$ cat src/rtl/fireball_launch_ctrl_pkg.sv
// Shared screen geometry and launch-controller state encoding for the fireball path.
package fireball_launch_ctrl_pkg;

    localparam int H_ACTIVE        = 640;
    localparam int V_ACTIVE        = 480;
    localparam int FIREBALL_HALF_H = 56;

    // Cycles LAUNCH waits for the address generator to report busy.
    localparam int LAUNCH_TIMEOUT  = 4;

    typedef enum logic [1:0] {
        ST_IDLE     = 2'd0,
        ST_LAUNCH   = 2'd1,
        ST_FLIGHT   = 2'd2,
        ST_COOLDOWN = 2'd3
    } launch_state_t;

endpackage

$ cat src/rtl/fireball_launch_ctrl_player_y_tracker.sv
// Frame-tick driven vertical position register, clamped to the legal sprite centre range.
module player_y_tracker
    import fireball_launch_ctrl_pkg::*;
#(
    parameter int Y_MIN   = FIREBALL_HALF_H,
    parameter int Y_MAX   = V_ACTIVE - 1 - FIREBALL_HALF_H,
    parameter int Y_RESET = 240,
    parameter int STEP    = 4
) (
    input  logic       clk,
    input  logic       rst,
    input  logic       i_frame_tick,
    input  logic       i_key_up,
    input  logic       i_key_down,
    output logic [9:0] o_y,
    output logic [9:0] o_y_next
);

    localparam logic [10:0] C_STEP_W  = 11'(STEP);
    localparam logic [10:0] C_Y_MIN_W = 11'(Y_MIN);
    localparam logic [10:0] C_Y_MAX_W = 11'(Y_MAX);
    localparam logic [9:0]  C_Y_MIN   = 10'(Y_MIN);
    localparam logic [9:0]  C_Y_MAX   = 10'(Y_MAX);
    localparam logic [9:0]  C_Y_RESET = 10'(Y_RESET);

    logic [9:0]  r_y;
    logic [10:0] w_up;
    logic [10:0] w_down;

    // The extra bit exposes a borrow when stepping up past row 0.
    always_comb begin
        w_up     = {1'b0, r_y} - C_STEP_W;
        w_down   = {1'b0, r_y} + C_STEP_W;
        o_y_next = r_y;
        if (i_frame_tick && i_key_up && !i_key_down) begin
            if (w_up[10] || (w_up < C_Y_MIN_W)) begin
                o_y_next = C_Y_MIN;
            end else begin
                o_y_next = w_up[9:0];
            end
        end else if (i_frame_tick && i_key_down && !i_key_up) begin
            if (w_down > C_Y_MAX_W) begin
                o_y_next = C_Y_MAX;
            end else begin
                o_y_next = w_down[9:0];
            end
        end
    end

    always_ff @(posedge clk) begin
        if (rst) begin
            r_y <= C_Y_RESET;
        end else begin
            r_y <= o_y_next;
        end
    end

    assign o_y = r_y;

endmodule

$ cat src/rtl/fireball_launch_ctrl.sv
// Fireball launch controller: player position, energy/cooldown budget and the gogacu launch pulse.
module fireball_launch_ctrl
    import fireball_launch_ctrl_pkg::*;
#(
    parameter int Y_MIN           = FIREBALL_HALF_H,
    parameter int Y_MAX           = V_ACTIVE - 1 - FIREBALL_HALF_H,
    parameter int Y_RESET         = 240,
    parameter int STEP            = 4,
    parameter int ENERGY_MAX      = 200,
    parameter int FIRE_COST       = 100,
    parameter int COOLDOWN_FRAMES = 30
) (
    input  logic       clk,
    input  logic       rst,
    input  logic       frame_tick,
    input  logic       key_up,
    input  logic       key_down,
    input  logic       key_fire,
    input  logic       fire_busy,
    output logic       gogacu,
    output logic [9:0] position_y,
    output logic [9:0] player_y,
    output logic [7:0] energy,
    output logic       ready
);

    localparam int          CD_W         = $clog2(COOLDOWN_FRAMES + 1);
    localparam logic [7:0]  C_ENERGY_MAX = 8'(ENERGY_MAX);
    localparam logic [7:0]  C_FIRE_COST  = 8'(FIRE_COST);
    localparam logic [9:0]  C_Y_RESET    = 10'(Y_RESET);
    localparam logic [CD_W-1:0] C_CD_LOAD = CD_W'(COOLDOWN_FRAMES);
    localparam logic [CD_W-1:0] C_CD_ONE  = CD_W'(1);
    localparam logic [1:0]  C_LAUNCH_LAST = 2'(LAUNCH_TIMEOUT - 1);

    launch_state_t   r_state;
    launch_state_t   w_state_next;
    logic            r_fire_q;
    logic            r_gogacu;
    logic            w_gogacu_next;
    logic [9:0]      r_position_y;
    logic [9:0]      w_position_y_next;
    logic [7:0]      r_energy;
    logic [7:0]      w_energy_next;
    logic [CD_W-1:0] r_cool_cnt;
    logic [CD_W-1:0] w_cool_cnt_next;
    logic [1:0]      r_launch_cnt;
    logic [1:0]      w_launch_cnt_next;
    logic [9:0]      w_player_y;
    logic [9:0]      w_player_y_next;
    logic            w_fire_rise;
    logic            w_ready;
    logic            w_accept;

    function automatic logic [7:0] energy_inc(input logic [7:0] e);
        return (e >= C_ENERGY_MAX) ? C_ENERGY_MAX : e + 8'd1;
    endfunction

    player_y_tracker #(
        .Y_MIN   (Y_MIN),
        .Y_MAX   (Y_MAX),
        .Y_RESET (Y_RESET),
        .STEP    (STEP)
    ) u_player_y (
        .clk          (clk),
        .rst          (rst),
        .i_frame_tick (frame_tick),
        .i_key_up     (key_up),
        .i_key_down   (key_down),
        .o_y          (w_player_y),
        .o_y_next     (w_player_y_next)
    );

    assign w_fire_rise = key_fire & ~r_fire_q;
    assign w_ready     = (r_state == ST_IDLE) && (r_energy >= C_FIRE_COST) && !fire_busy;
    assign w_accept    = w_fire_rise & w_ready;

    always_comb begin
        w_state_next      = r_state;
        w_gogacu_next     = 1'b0;
        w_position_y_next = r_position_y;
        w_energy_next     = r_energy;
        w_cool_cnt_next   = r_cool_cnt;
        w_launch_cnt_next = r_launch_cnt;
        unique case (r_state)
            ST_IDLE: begin
                w_position_y_next = w_player_y_next;
                if (frame_tick) begin
                    w_energy_next = energy_inc(r_energy);
                end
                // A launch snapshots the pre-move position and cancels any same-cycle regen.
                if (w_accept) begin
                    w_state_next      = ST_LAUNCH;
                    w_gogacu_next     = 1'b1;
                    w_position_y_next = w_player_y;
                    w_energy_next     = r_energy - C_FIRE_COST;
                    w_launch_cnt_next = 2'd0;
                end
            end
            ST_LAUNCH: begin
                if (fire_busy) begin
                    w_state_next = ST_FLIGHT;
                end else if (r_launch_cnt == C_LAUNCH_LAST) begin
                    w_state_next    = ST_COOLDOWN;
                    w_cool_cnt_next = C_CD_LOAD;
                end else begin
                    w_launch_cnt_next = r_launch_cnt + 2'd1;
                end
            end
            ST_FLIGHT: begin
                if (!fire_busy) begin
                    w_state_next    = ST_COOLDOWN;
                    w_cool_cnt_next = C_CD_LOAD;
                end
            end
            ST_COOLDOWN: begin
                if (frame_tick) begin
                    w_energy_next = energy_inc(r_energy);
                    if (r_cool_cnt <= C_CD_ONE) begin
                        w_state_next      = ST_IDLE;
                        w_cool_cnt_next   = '0;
                        w_position_y_next = w_player_y_next;
                    end else begin
                        w_cool_cnt_next = r_cool_cnt - C_CD_ONE;
                    end
                end
            end
            default: begin
                w_state_next = ST_IDLE;
            end
        endcase
    end

    always_ff @(posedge clk) begin
        if (rst) begin
            r_state      <= ST_IDLE;
            r_fire_q     <= 1'b0;
            r_gogacu     <= 1'b0;
            r_position_y <= C_Y_RESET;
            r_energy     <= 8'd0;
            r_cool_cnt   <= '0;
            r_launch_cnt <= 2'd0;
        end else begin
            r_state      <= w_state_next;
            r_fire_q     <= key_fire;
            r_gogacu     <= w_gogacu_next;
            r_position_y <= w_position_y_next;
            r_energy     <= w_energy_next;
            r_cool_cnt   <= w_cool_cnt_next;
            r_launch_cnt <= w_launch_cnt_next;
        end
    end

    assign gogacu     = r_gogacu;
    assign position_y = r_position_y;
    assign player_y   = w_player_y;
    assign energy     = r_energy;
    assign ready      = w_ready;

endmodule
$ cat config.mk
export PLATFORM = asap7
export DESIGN_NAME = fireball_launch_ctrl
export DESIGN_NICKNAME = d
export VERILOG_FILES = /design/src/rtl/fireball_launch_ctrl_pkg.sv /design/src/rtl/fireball_launch_ctrl_player_y_tracker.sv /design/src/rtl/fireball_launch_ctrl.sv
export SDC_FILE = /design/constraint.sdc
export NUM_CORES = 1
export LEC_CHECK = 0
export BUFFER_PORTS_ARGS = -buffer_cell BUFx4_ASAP7_75t_R
export CORE_UTILIZATION = 52
export CORNER = WC
export CTS_BUF_LIST = BUFx8_ASAP7_75t_R
export DETAILED_ROUTE_END_ITERATION = 16
export GPL_ROUTABILITY_DRIVEN = 0
export PLACE_DENSITY = 0.74
export SKIP_LAST_GASP = 1
export SLEW_MARGIN = 20
export SYNTH_ARGS = -nofsm -noshare
export SYNTH_HDL_FRONTEND = slang
export SYNTH_SLANG_ARGS = --single-unit
$ cat constraint.sdc
# times in ps, capacitances in fF
create_clock -name clk -period 825 [get_ports clk]
set_input_delay 247.5 -clock clk [delete_from_list [all_inputs] [get_ports clk]]
set_output_delay 247.5 -clock clk [all_outputs]
set_load 10 [all_outputs]
==> run_results.csv, run 1 <==
group,metric,value,unit
status,status,"completed",
placement,placed_area,40.36,um2
setup_path,endpoint_kind,"primary output",
clocking,clock_latency,68,ps
clocking,htree_levels,2,
pwr,switchingPower,25.18,uW
layout,diodes,0,
die,pin_count,37,
flow_run,max_cap_violations,0,
layout,layout-drive-gt1-share,0.2976,
min_path,hold_path_class,"reg -> reg",
clocking,cts_root_buffer,"BUFx8",
layout,design_area,41.63,um2
pwr,p_seq_frac,0.474,
timing,post-route-min-period,705.0,ps
yosys,synth_ff_type,"DFFHQNx1",
detailed_routing,routed_wl,693,um
pwr,power-per-cell-area,2413,nW/um2
layout,area_growth,12.98,%
yosys,ys_seq_area_frac,0.3087,
detailed_routing,vias_per_cell,7.053,
timing,fin_crit_sh,0.8545,
pwr,clockPowerShare,0.372,
timing,setup_tns,0,ps
timing,hold_viol_final,0,
grt,gr-total-overflow,0,
timing,slew_headroom,0.3441,
die,coreArea,67.80,um2
setup_path,crit_required,578,ps
timing,drv_slew,0,
yosys,async_flop_share,0,
yosys,syn_area,36.84,um2
yosys,syn_avg_cell_area,0.1170,um2
pwr,combPwrFrac,0.155,
clocking,cts_resized,0,
detailed_routing,drt_iter0_drc,77,
timing,worst_pin_slew,209.9,ps
pwr,intPower,74.64,uW
layout,multi_input_area,21.51,um2
grt,grt_max_degree,34,
timing,timing.final.ws_setup,120.0,ps
clocking,cts.clk_slew.worst_paths,22,ps
clocking,numCtsBuffers,5,
yosys,synth_warnings,1,
placement,pre_cts_slack,122.5,ps
grt,grt_pass1_vias,2515,
die,die_h,10.42,um
die,start_util,0.5434,
timing,setup_violations,0,
placement,port_buffers,36,
layout,ff_latch_area,11.37,um2
timing,max_freq,1.419,GHz
clocking,cts_sinks,39,
clocking,cts_setup_buffers,0,
detailed_routing,vias,2793,
pwr,peakVddDrop,0.0009454,V
timing,rsz0062_at_grt,"false",
setup_path,worstPathMaxFanout,5,
timing,skew,3.462,ps
layout,finalNetCount,342,
setup_path,cp.arrival,457,ps
setup_path,worst-r2r-setup-slack,289,ps
pwr,p_leak,0.6197,uW
clocking,ctsLongestPathBuffers,2,
setup_path,start_kind,"input pin",
grt,grtUsageTotal,0.07947,
detailed_routing,avgRoutedWirePerCell,1.750,um
placement,dpl.hpwl,498.5,um
die,die-area,108.5,um2
grt,grt_pass1_wl,1.150,mm
setup_path,critical_path_class,"in -> out",
yosys,ys_types,31,
detailed_routing,drc_errors,0,
layout,n_fill_cell,405,
detailed_routing,detail_route.first_pass.iterations,2,
detailed_routing,ant_nets,0,
clocking,ctsHoldBuffers,0,
die,rows,30,
die,die_w,10.42,um
yosys,syn_nets,322,
pwr,swShare,0.2507,
clocking,cts_tree,"done",
yosys,ys_ff_latch,39,
yosys,syn_inst,315,
[placed cells by master, fill, tap and decap left out]
| master | instances |
|---|---|
| AOI211x1 | 8 |
| OAI21x1 | 3 |
| AO221x1 | 3 |
| OR2x2 | 5 |
| OA21x2 | 20 |
| OR4x1 | 14 |
| AO21x1 | 33 |
| NOR2x1 | 13 |
| INVx1 | 48 |
| XNOR2x2 | 9 |
| XOR2x2 | 1 |
| BUFx4 | 36 |
| AND2x2 | 13 |
| OA31x2 | 1 |
| AOI22x1 | 2 |
| AO32x1 | 3 |
| NAND2x1 | 11 |
| AOI21x1 | 8 |
| OA211x2 | 7 |
| BUFx8 | 7 |
| AND5x1 | 1 |
| AOI221x1 | 1 |
| AO31x2 | 1 |
| AO22x1 | 2 |
| OR5x1 | 2 |
| DFFHQNx1 | 39 |
| AND4x1 | 6 |
| OR3x1 | 19 |
| AND3x1 | 20 |
[synth_stat cells (all sizes together), types with 8 or more instances]
cell type,n,area [um2]
NOR2,13,1.137
NAND2,11,0.9623
AOI211,8,1.400
OA21,20,2.041
OR4,14,1.429
OR3,19,1.662
AND3,20,1.750
AO21,33,2.887
AND2,13,1.137
BUF,23,1.910
DFFHQN,39,11.37
XNOR2,9,1.443
INV,47,2.056
AOI21,8,0.9331
[power by group through the flow]
stage,Sequential (uW),Combinational (uW),Clock (uW)
after global placement,49.1,15.5,0
after CTS,47.6,15.6,37.6
after floorplan,48.1,13.4,0
after global routing,47.7,16.1,38.9
final,47.6,15.5,37.3
after detailed placement,49.1,15.5,0
[per-stage QoR]
stage / cells / util / hold WS [ps] / total power, uW
global route: 396 / 0.6140 / 90.19 / 102.8
global placement: 388 / 0.5953 / 85.46 / 64.53
CTS: 396 / 0.6140 / 86.95 / 100.7
detailed placement: 388 / 0.5953 / 86.51 / 64.59
floorplan: 315 / - / 82.47 / 61.54
finish: 396 / 0.6140 / 85.89 / 100.4
[final timing paths]
kind,startpoint,end,cells past startpoint
setup / recovery,fire_busy,ready,4
setup reg to reg,energy[3],energy[4],6
hold / removal,position_y[1],position_y[1],1
hold reg to reg,position_y[1],position_y[1],1
[state kept, by name (all words and copies together) (netlist names)]
signal	count
r_cool_cnt	5
gogacu	1
r_state	2
u_player_y.o_y	10
position_y	10
r_fire_q	1
energy	8
r_launch_cnt	2
[layer usage]
layer,up-vias,global-route usage,wire length [um]
M6,0,0,0
M5,0,0.01922,14
M7,-,0,0
M1,1129,-,-
M3,173,0.1565,330
M4,22,0.02587,73
M2,1469,0.1844,276
[critical path, stage by stage]
cell   delay, ps
BUFx4         39
OR5x1         94
INVx1         22
BUFx4         54
[final cells by class]
class                           instances  area share
Sequential cell                        39      0.2732
Timing Repair Buffer                   36     0.08827
Clock buffer                            7     0.02942
Tap cell                               60     0.04203
Multi-Input combinational cell        206      0.5166
Clock inverter                          1    0.001051
Inverter                               47     0.04939
[kinds of logic after synthesis]
kind of cell / share of synthesized area
AOI/OAI and AO/OA: 0.2829
xor gates and xnor gates: 0.04353
buffers and inverters: 0.1076
DFF: 0.3087
and+or+nand+nor: 0.2572
No activity file was read; power rests on OpenSTA's default activity.
==> run 2: changes to the inputs <==
--- a/config.mk
+++ b/config.mk
@@ -6,6 +6,7 @@
 export NUM_CORES = 1
 export LEC_CHECK = 0
 export BUFFER_PORTS_ARGS = -buffer_cell BUFx4_ASAP7_75t_R
+export CORE_MARGIN = 1.5
 export CORE_UTILIZATION = 52
 export CORNER = WC
 export CTS_BUF_LIST = BUFx8_ASAP7_75t_R
==> run 2 against run 1 <==
Effect of this change:
- highest routed layer unchanged
- via count grew 1.1%
- first-iteration DRC count shrank 2.6%
- largest cell class unchanged
- clock power grew 4%
==> run_results.csv, run 2 (synthesis gave the netlist of run 1 again) <==
group,metric,value,unit
clocking,cts_resized,0,
setup_path,cp.arrival,456,ps
timing,worst_pin_slew,212.4,ps
timing,setup_violations,0,
detailed_routing,wl_m3,339,um
grt,gr-total-overflow,0,
layout,design_area,41.67,um2
placement,placed_area,40.36,um2
layout,layout-drive-gt1-share,0.3006,
grt,grt_max_degree,34,
clocking,cts_root_buffer,"BUFx8",
detailed_routing,drt_iter0_drc,75,
setup_path,critical_path_class,"in -> out",
setup_path,slowest_delay,92,ps
setup_path,cp_common_cell,"BUFx4",
timing,post-route-min-period,703.3,ps
timing,skew,3.663,ps
placement,dpl.hpwl,517.2,um
setup_path,crit_slowest_cell,"OR5x1",
pwr,p_leak,0.6208,uW
die,die_h,11.42,um
placement,port_buffers,36,
timing,slew_headroom,0.3364,
placement,place_inst,388,
grt,grtUsageTotal,0.06606,
detailed_routing,m4RoutedLength,65,um
die,die-area,130.3,um2
clocking,clock_latency,68,ps
die,rows,30,
pwr,peakVddDrop,0.0008469,V
layout,finalNetCount,342,
timing,max_freq,1.422,GHz
timing,drv_slew,0,
detailed_routing,detail_route.first_pass.iterations,2,
grt,grt_pass1_vias,2508,
layout,area_growth,13.10,%
setup_path,worstPathMaxFanout,5,
detailed_routing,drc_errors,0,
clocking,numCtsBuffers,5,
detailed_routing,wl_m2,297,um
clocking,cts_sinks,39,
min_path,hold_path_class,"reg -> reg",
timing,fin_crit_sh,0.8524,
timing,rsz0062_at_grt,"false",
die,start_util,0.5434,
timing,hold_viol_final,0,
clocking,cts_tree,"done",
clocking,cts.clk_slew.worst_paths,25,ps
clocking,cts_setup_buffers,0,
detailed_routing,routed_wl,719,um
timing,setup_tns,0,ps
layout,diodes,0,
layout,fin_cells,396,
die,die_w,11.42,um
setup_path,crit_required,578,ps
timing,hold_ws,85.66,ps
clocking,ctsHoldBuffers,0,
flow_run,max_cap_violations,0,
detailed_routing,avgRoutedWirePerCell,1.816,um
status,status,"completed",
detailed_routing,vias_per_cell,7.131,
setup_path,start_kind,"input pin",
detailed_routing,vias,2824,
setup_path,endpoint_kind,"primary output",
detailed_routing,ant_nets,0,
layout,mostFrequentLayoutCells,"INVx1 (47), DFFHQNx1 (39), BUFx4 (36)",
die,coreArea,67.80,um2
grt,grt_pass1_wl,1.179,mm
clocking,htree_levels,2,
layout,layout_commonest_cell,"INVx1",
clocking,ctsLongestPathBuffers,2,
die,pin_count,37,
pwr,power-per-cell-area,2447,nW/um2
setup_path,path_cells,"BUFx4 -> OR5x1 -> INVx1 -> BUFx4",
-- run 2: worst paths after layout --
path                 startpoint            end  slack (ps)  cells after the start
setup / recovery      fire_busy          ready         122                      4
hold reg to reg   position_y[1]  position_y[1]          86                      1
hold / removal    position_y[1]  position_y[1]          86                      1
setup reg to reg     r_state[1]      energy[4]         286                      6
-- run 2: layer usage --
metal / share of wire / GRT usage
M2: 0.41 / 0.1540
M3: 0.47 / 0.1271
M4: 0.090 / 0.02451
M5: 0.024 / 0.01541
M6: 0 / 0
M7: 0 / 0
-- run 2: area by class of cell --
class                   instances  area, um2
multi-input cells             206      21.51
well taps                      60      1.750
repair buffers                 36      3.674
fillers                       398      26.13
clock buffers                   7      1.225
flip-flops and latches         39      11.37
clock inverters                 1    0.08748
inverters                      47      2.056
-- run 2: worst max-delay path, delay by kind of cell --
family | cells | cell delay, ps
and+or+nand+nor | 1 | 92
buffers and inverters | 3 | 115
-- run 2: power by group --
| group | leakage (uW) | switching [uW] | internal [uW] | total (uW) |
|---|---|---|---|---|
| logic | 0.490 | 8.85 | 6.18 | 15.5 |
| clock network | 0.0245 | 15.9 | 23.0 | 38.9 |
| registers | 0.106 | 1.66 | 45.8 | 47.6 |
| total | 0.621 | 26.4 | 74.9 | 102 |
-- run 2: through the flow --
step	worst slack (ps)	total power [uW]	util
floorplan	158.5	61.54	-
finish	121.7	102.0	0.6146
global placement	123.5	64.58	0.5953
detailed placement	122.4	64.60	0.5953
global route	115.6	104.0	0.6146
CTS	121.9	102.1	0.6146
==> run 3: changes to the inputs <==
--- a/config.mk
+++ b/config.mk
@@ -12,7 +12,7 @@
 export CTS_BUF_LIST = BUFx8_ASAP7_75t_R
 export DETAILED_ROUTE_END_ITERATION = 16
 export GPL_ROUTABILITY_DRIVEN = 0
-export PLACE_DENSITY = 0.74
+export PLACE_DENSITY = 0.7
 export SKIP_LAST_GASP = 1
 export SLEW_MARGIN = 20
 export SYNTH_ARGS = -nofsm -noshare
==> run 3 against run 2 <==
Effect of this change:
- cell area is 0.49% lower
- non-clock buffer count stayed put
- total power is 4.4% lower
- first-iteration DRC count is 5.3% higher
- setup slack worse by 4.1 ps
- sequential share of layout area is 0.13 points higher
- register-to-register slack worse by 4 ps
==> run_results.csv, run 3 (synthesis gave the netlist of run 1 again) <==
group,metric,value,unit
status,status,"completed",
grt,gr-total-overflow,0,
die,die_h,11.42,um
timing,drv_slew,0,
die,die_w,11.42,um
clocking,ctsLongestPathBuffers,2,
detailed_routing,drc_errors,0,
layout,area_growth,12.54,%
detailed_routing,vias,2824,
min_path,hold_path_class,"reg -> reg",
layout,layout-drive-gt1-share,0.2985,
detailed_routing,m4RoutedLength,64,um
detailed_routing,routed_wl,737,um
pwr,peakVddDrop,0.001075,V
timing,rsz0062_at_grt,"false",
detailed_routing,ant_nets,0,
die,rows,30,
placement,dpl.hpwl,528.1,um
detailed_routing,avgRoutedWirePerCell,1.866,um
timing,max_freq,1.414,GHz
grt,grtUsageTotal,0.06740,
detailed_routing,drt_iter0_drc,79,
setup_path,crit_required,578,ps
clocking,numCtsBuffers,5,
layout,n_fill_cell,402,
detailed_routing,wl_m2,314,um
die,die-area,130.3,um2
setup_path,start_kind,"input pin",
detailed_routing,vias_per_cell,7.149,
timing,post-route-min-period,707.3,ps
die,coreArea,67.80,um2
pwr,power-per-cell-area,2351,nW/um2
clocking,cts.clk_slew.worst_paths,23,ps
layout,mostFrequentLayoutCells,"INVx1 (47), DFFHQNx1 (39), BUFx4 (36)",
pwr,p_leak,0.6168,uW
timing,hold_ws,86.36,ps
timing,setup_tns,0,ps
die,pin_count,37,
clocking,cts_setup_buffers,0,
timing,hold_viol_final,0,
clocking,clock_latency,68,ps
setup_path,cp.arrival,460,ps
clocking,cts_tree,"done",
grt,grt_pass1_vias,2433,
timing,slew_headroom,0.3223,
setup_path,critical_path_class,"in -> out",
clocking,htree_levels,2,
clocking,cts_sinks,39,
timing,worst_pin_slew,216.9,ps
clocking,cts_root_buffer,"BUFx8",
timing,fin_crit_sh,0.8574,
timing,skew,4.307,ps
layout,layout_commonest_cell,"INVx1",
layout,diodes,0,
grt,grt_pass1_wl,1.194,mm
clocking,ctsHoldBuffers,0,
setup_path,worstPathMaxFanout,5,
setup_path,endpoint_kind,"primary output",
grt,grt_max_degree,34,
detailed_routing,detail_route.first_pass.iterations,2,
timing,setup_violations,0,
die,start_util,0.5434,
pwr,power,97.49,uW
detailed_routing,wl_m3,344,um
clocking,cts_resized,0,
flow_run,max_cap_violations,0,
placement,port_buffers,36,
layout,finalNetCount,342,
-- run 3: path summary, 6_finish.rpt --
path | from | end | slack, ps | cells past startpoint
worst min register to register | position_y[3] | position_y[3] | 86 | 1
worst max register to register | energy[3] | energy[4] | 282 | 6
worst min-delay path | position_y[3] | position_y[3] | 86 | 1
worst max-delay path | fire_busy | ready | 118 | 4
-- run 3: worst max-delay path: stages --
cell	delay (ps)
BUFx4	39
OR5x1	94
INVx1	22
BUFx4	54
-- run 3: layout make-up --
| cell class | count | area, um2 | share of cell area |
|---|---|---|---|
| clock buffers | 6 | 1.050 | 0.02532 |
| clock inverters | 1 | 0.05832 | 0.001406 |
| inverters | 47 | 2.056 | 0.04958 |
| multi-input cells | 206 | 21.51 | 0.5186 |
| flip-flops and latches | 39 | 11.37 | 0.2743 |
| well taps | 60 | 1.750 | 0.04219 |
| repair buffers | 36 | 3.674 | 0.08861 |
-- run 3: power breakdown --
group,internal (uW),total (uW),switching (uW)
clock,19.6,34.4,14.8
sequential,45.8,47.6,1.63
combinational,6.18,15.5,8.87
total,71.6,97.5,25.3
-- run 3: metal layers --
layer | global-route usage | part of all wire | up-vias
M4 | 0.02331 | 0.087 | 20
M3 | 0.1253 | 0.47 | 138
M1 | - | - | 1128
M2 | 0.1647 | 0.43 | 1538
M5 | 0.01449 | 0.019 | 0
M7 | 0 | 0 | -
M6 | 0 | 0 | 0
-- run 3: stage by stage --
| step | area, um2 | setup WS (ps) | instances | util |
|---|---|---|---|---|
| after CTS | 41.47 | 119.3 | 395 | 0.6116 |
| after floorplan | 36.84 | 158.5 | 315 | - |
| after global placement | 40.36 | 122.4 | 388 | 0.5953 |
| after detailed placement | 40.36 | 119.0 | 388 | 0.5953 |
| final | 41.47 | 117.7 | 395 | 0.6116 |
| after global routing | 41.47 | 111.9 | 395 | 0.6116 |
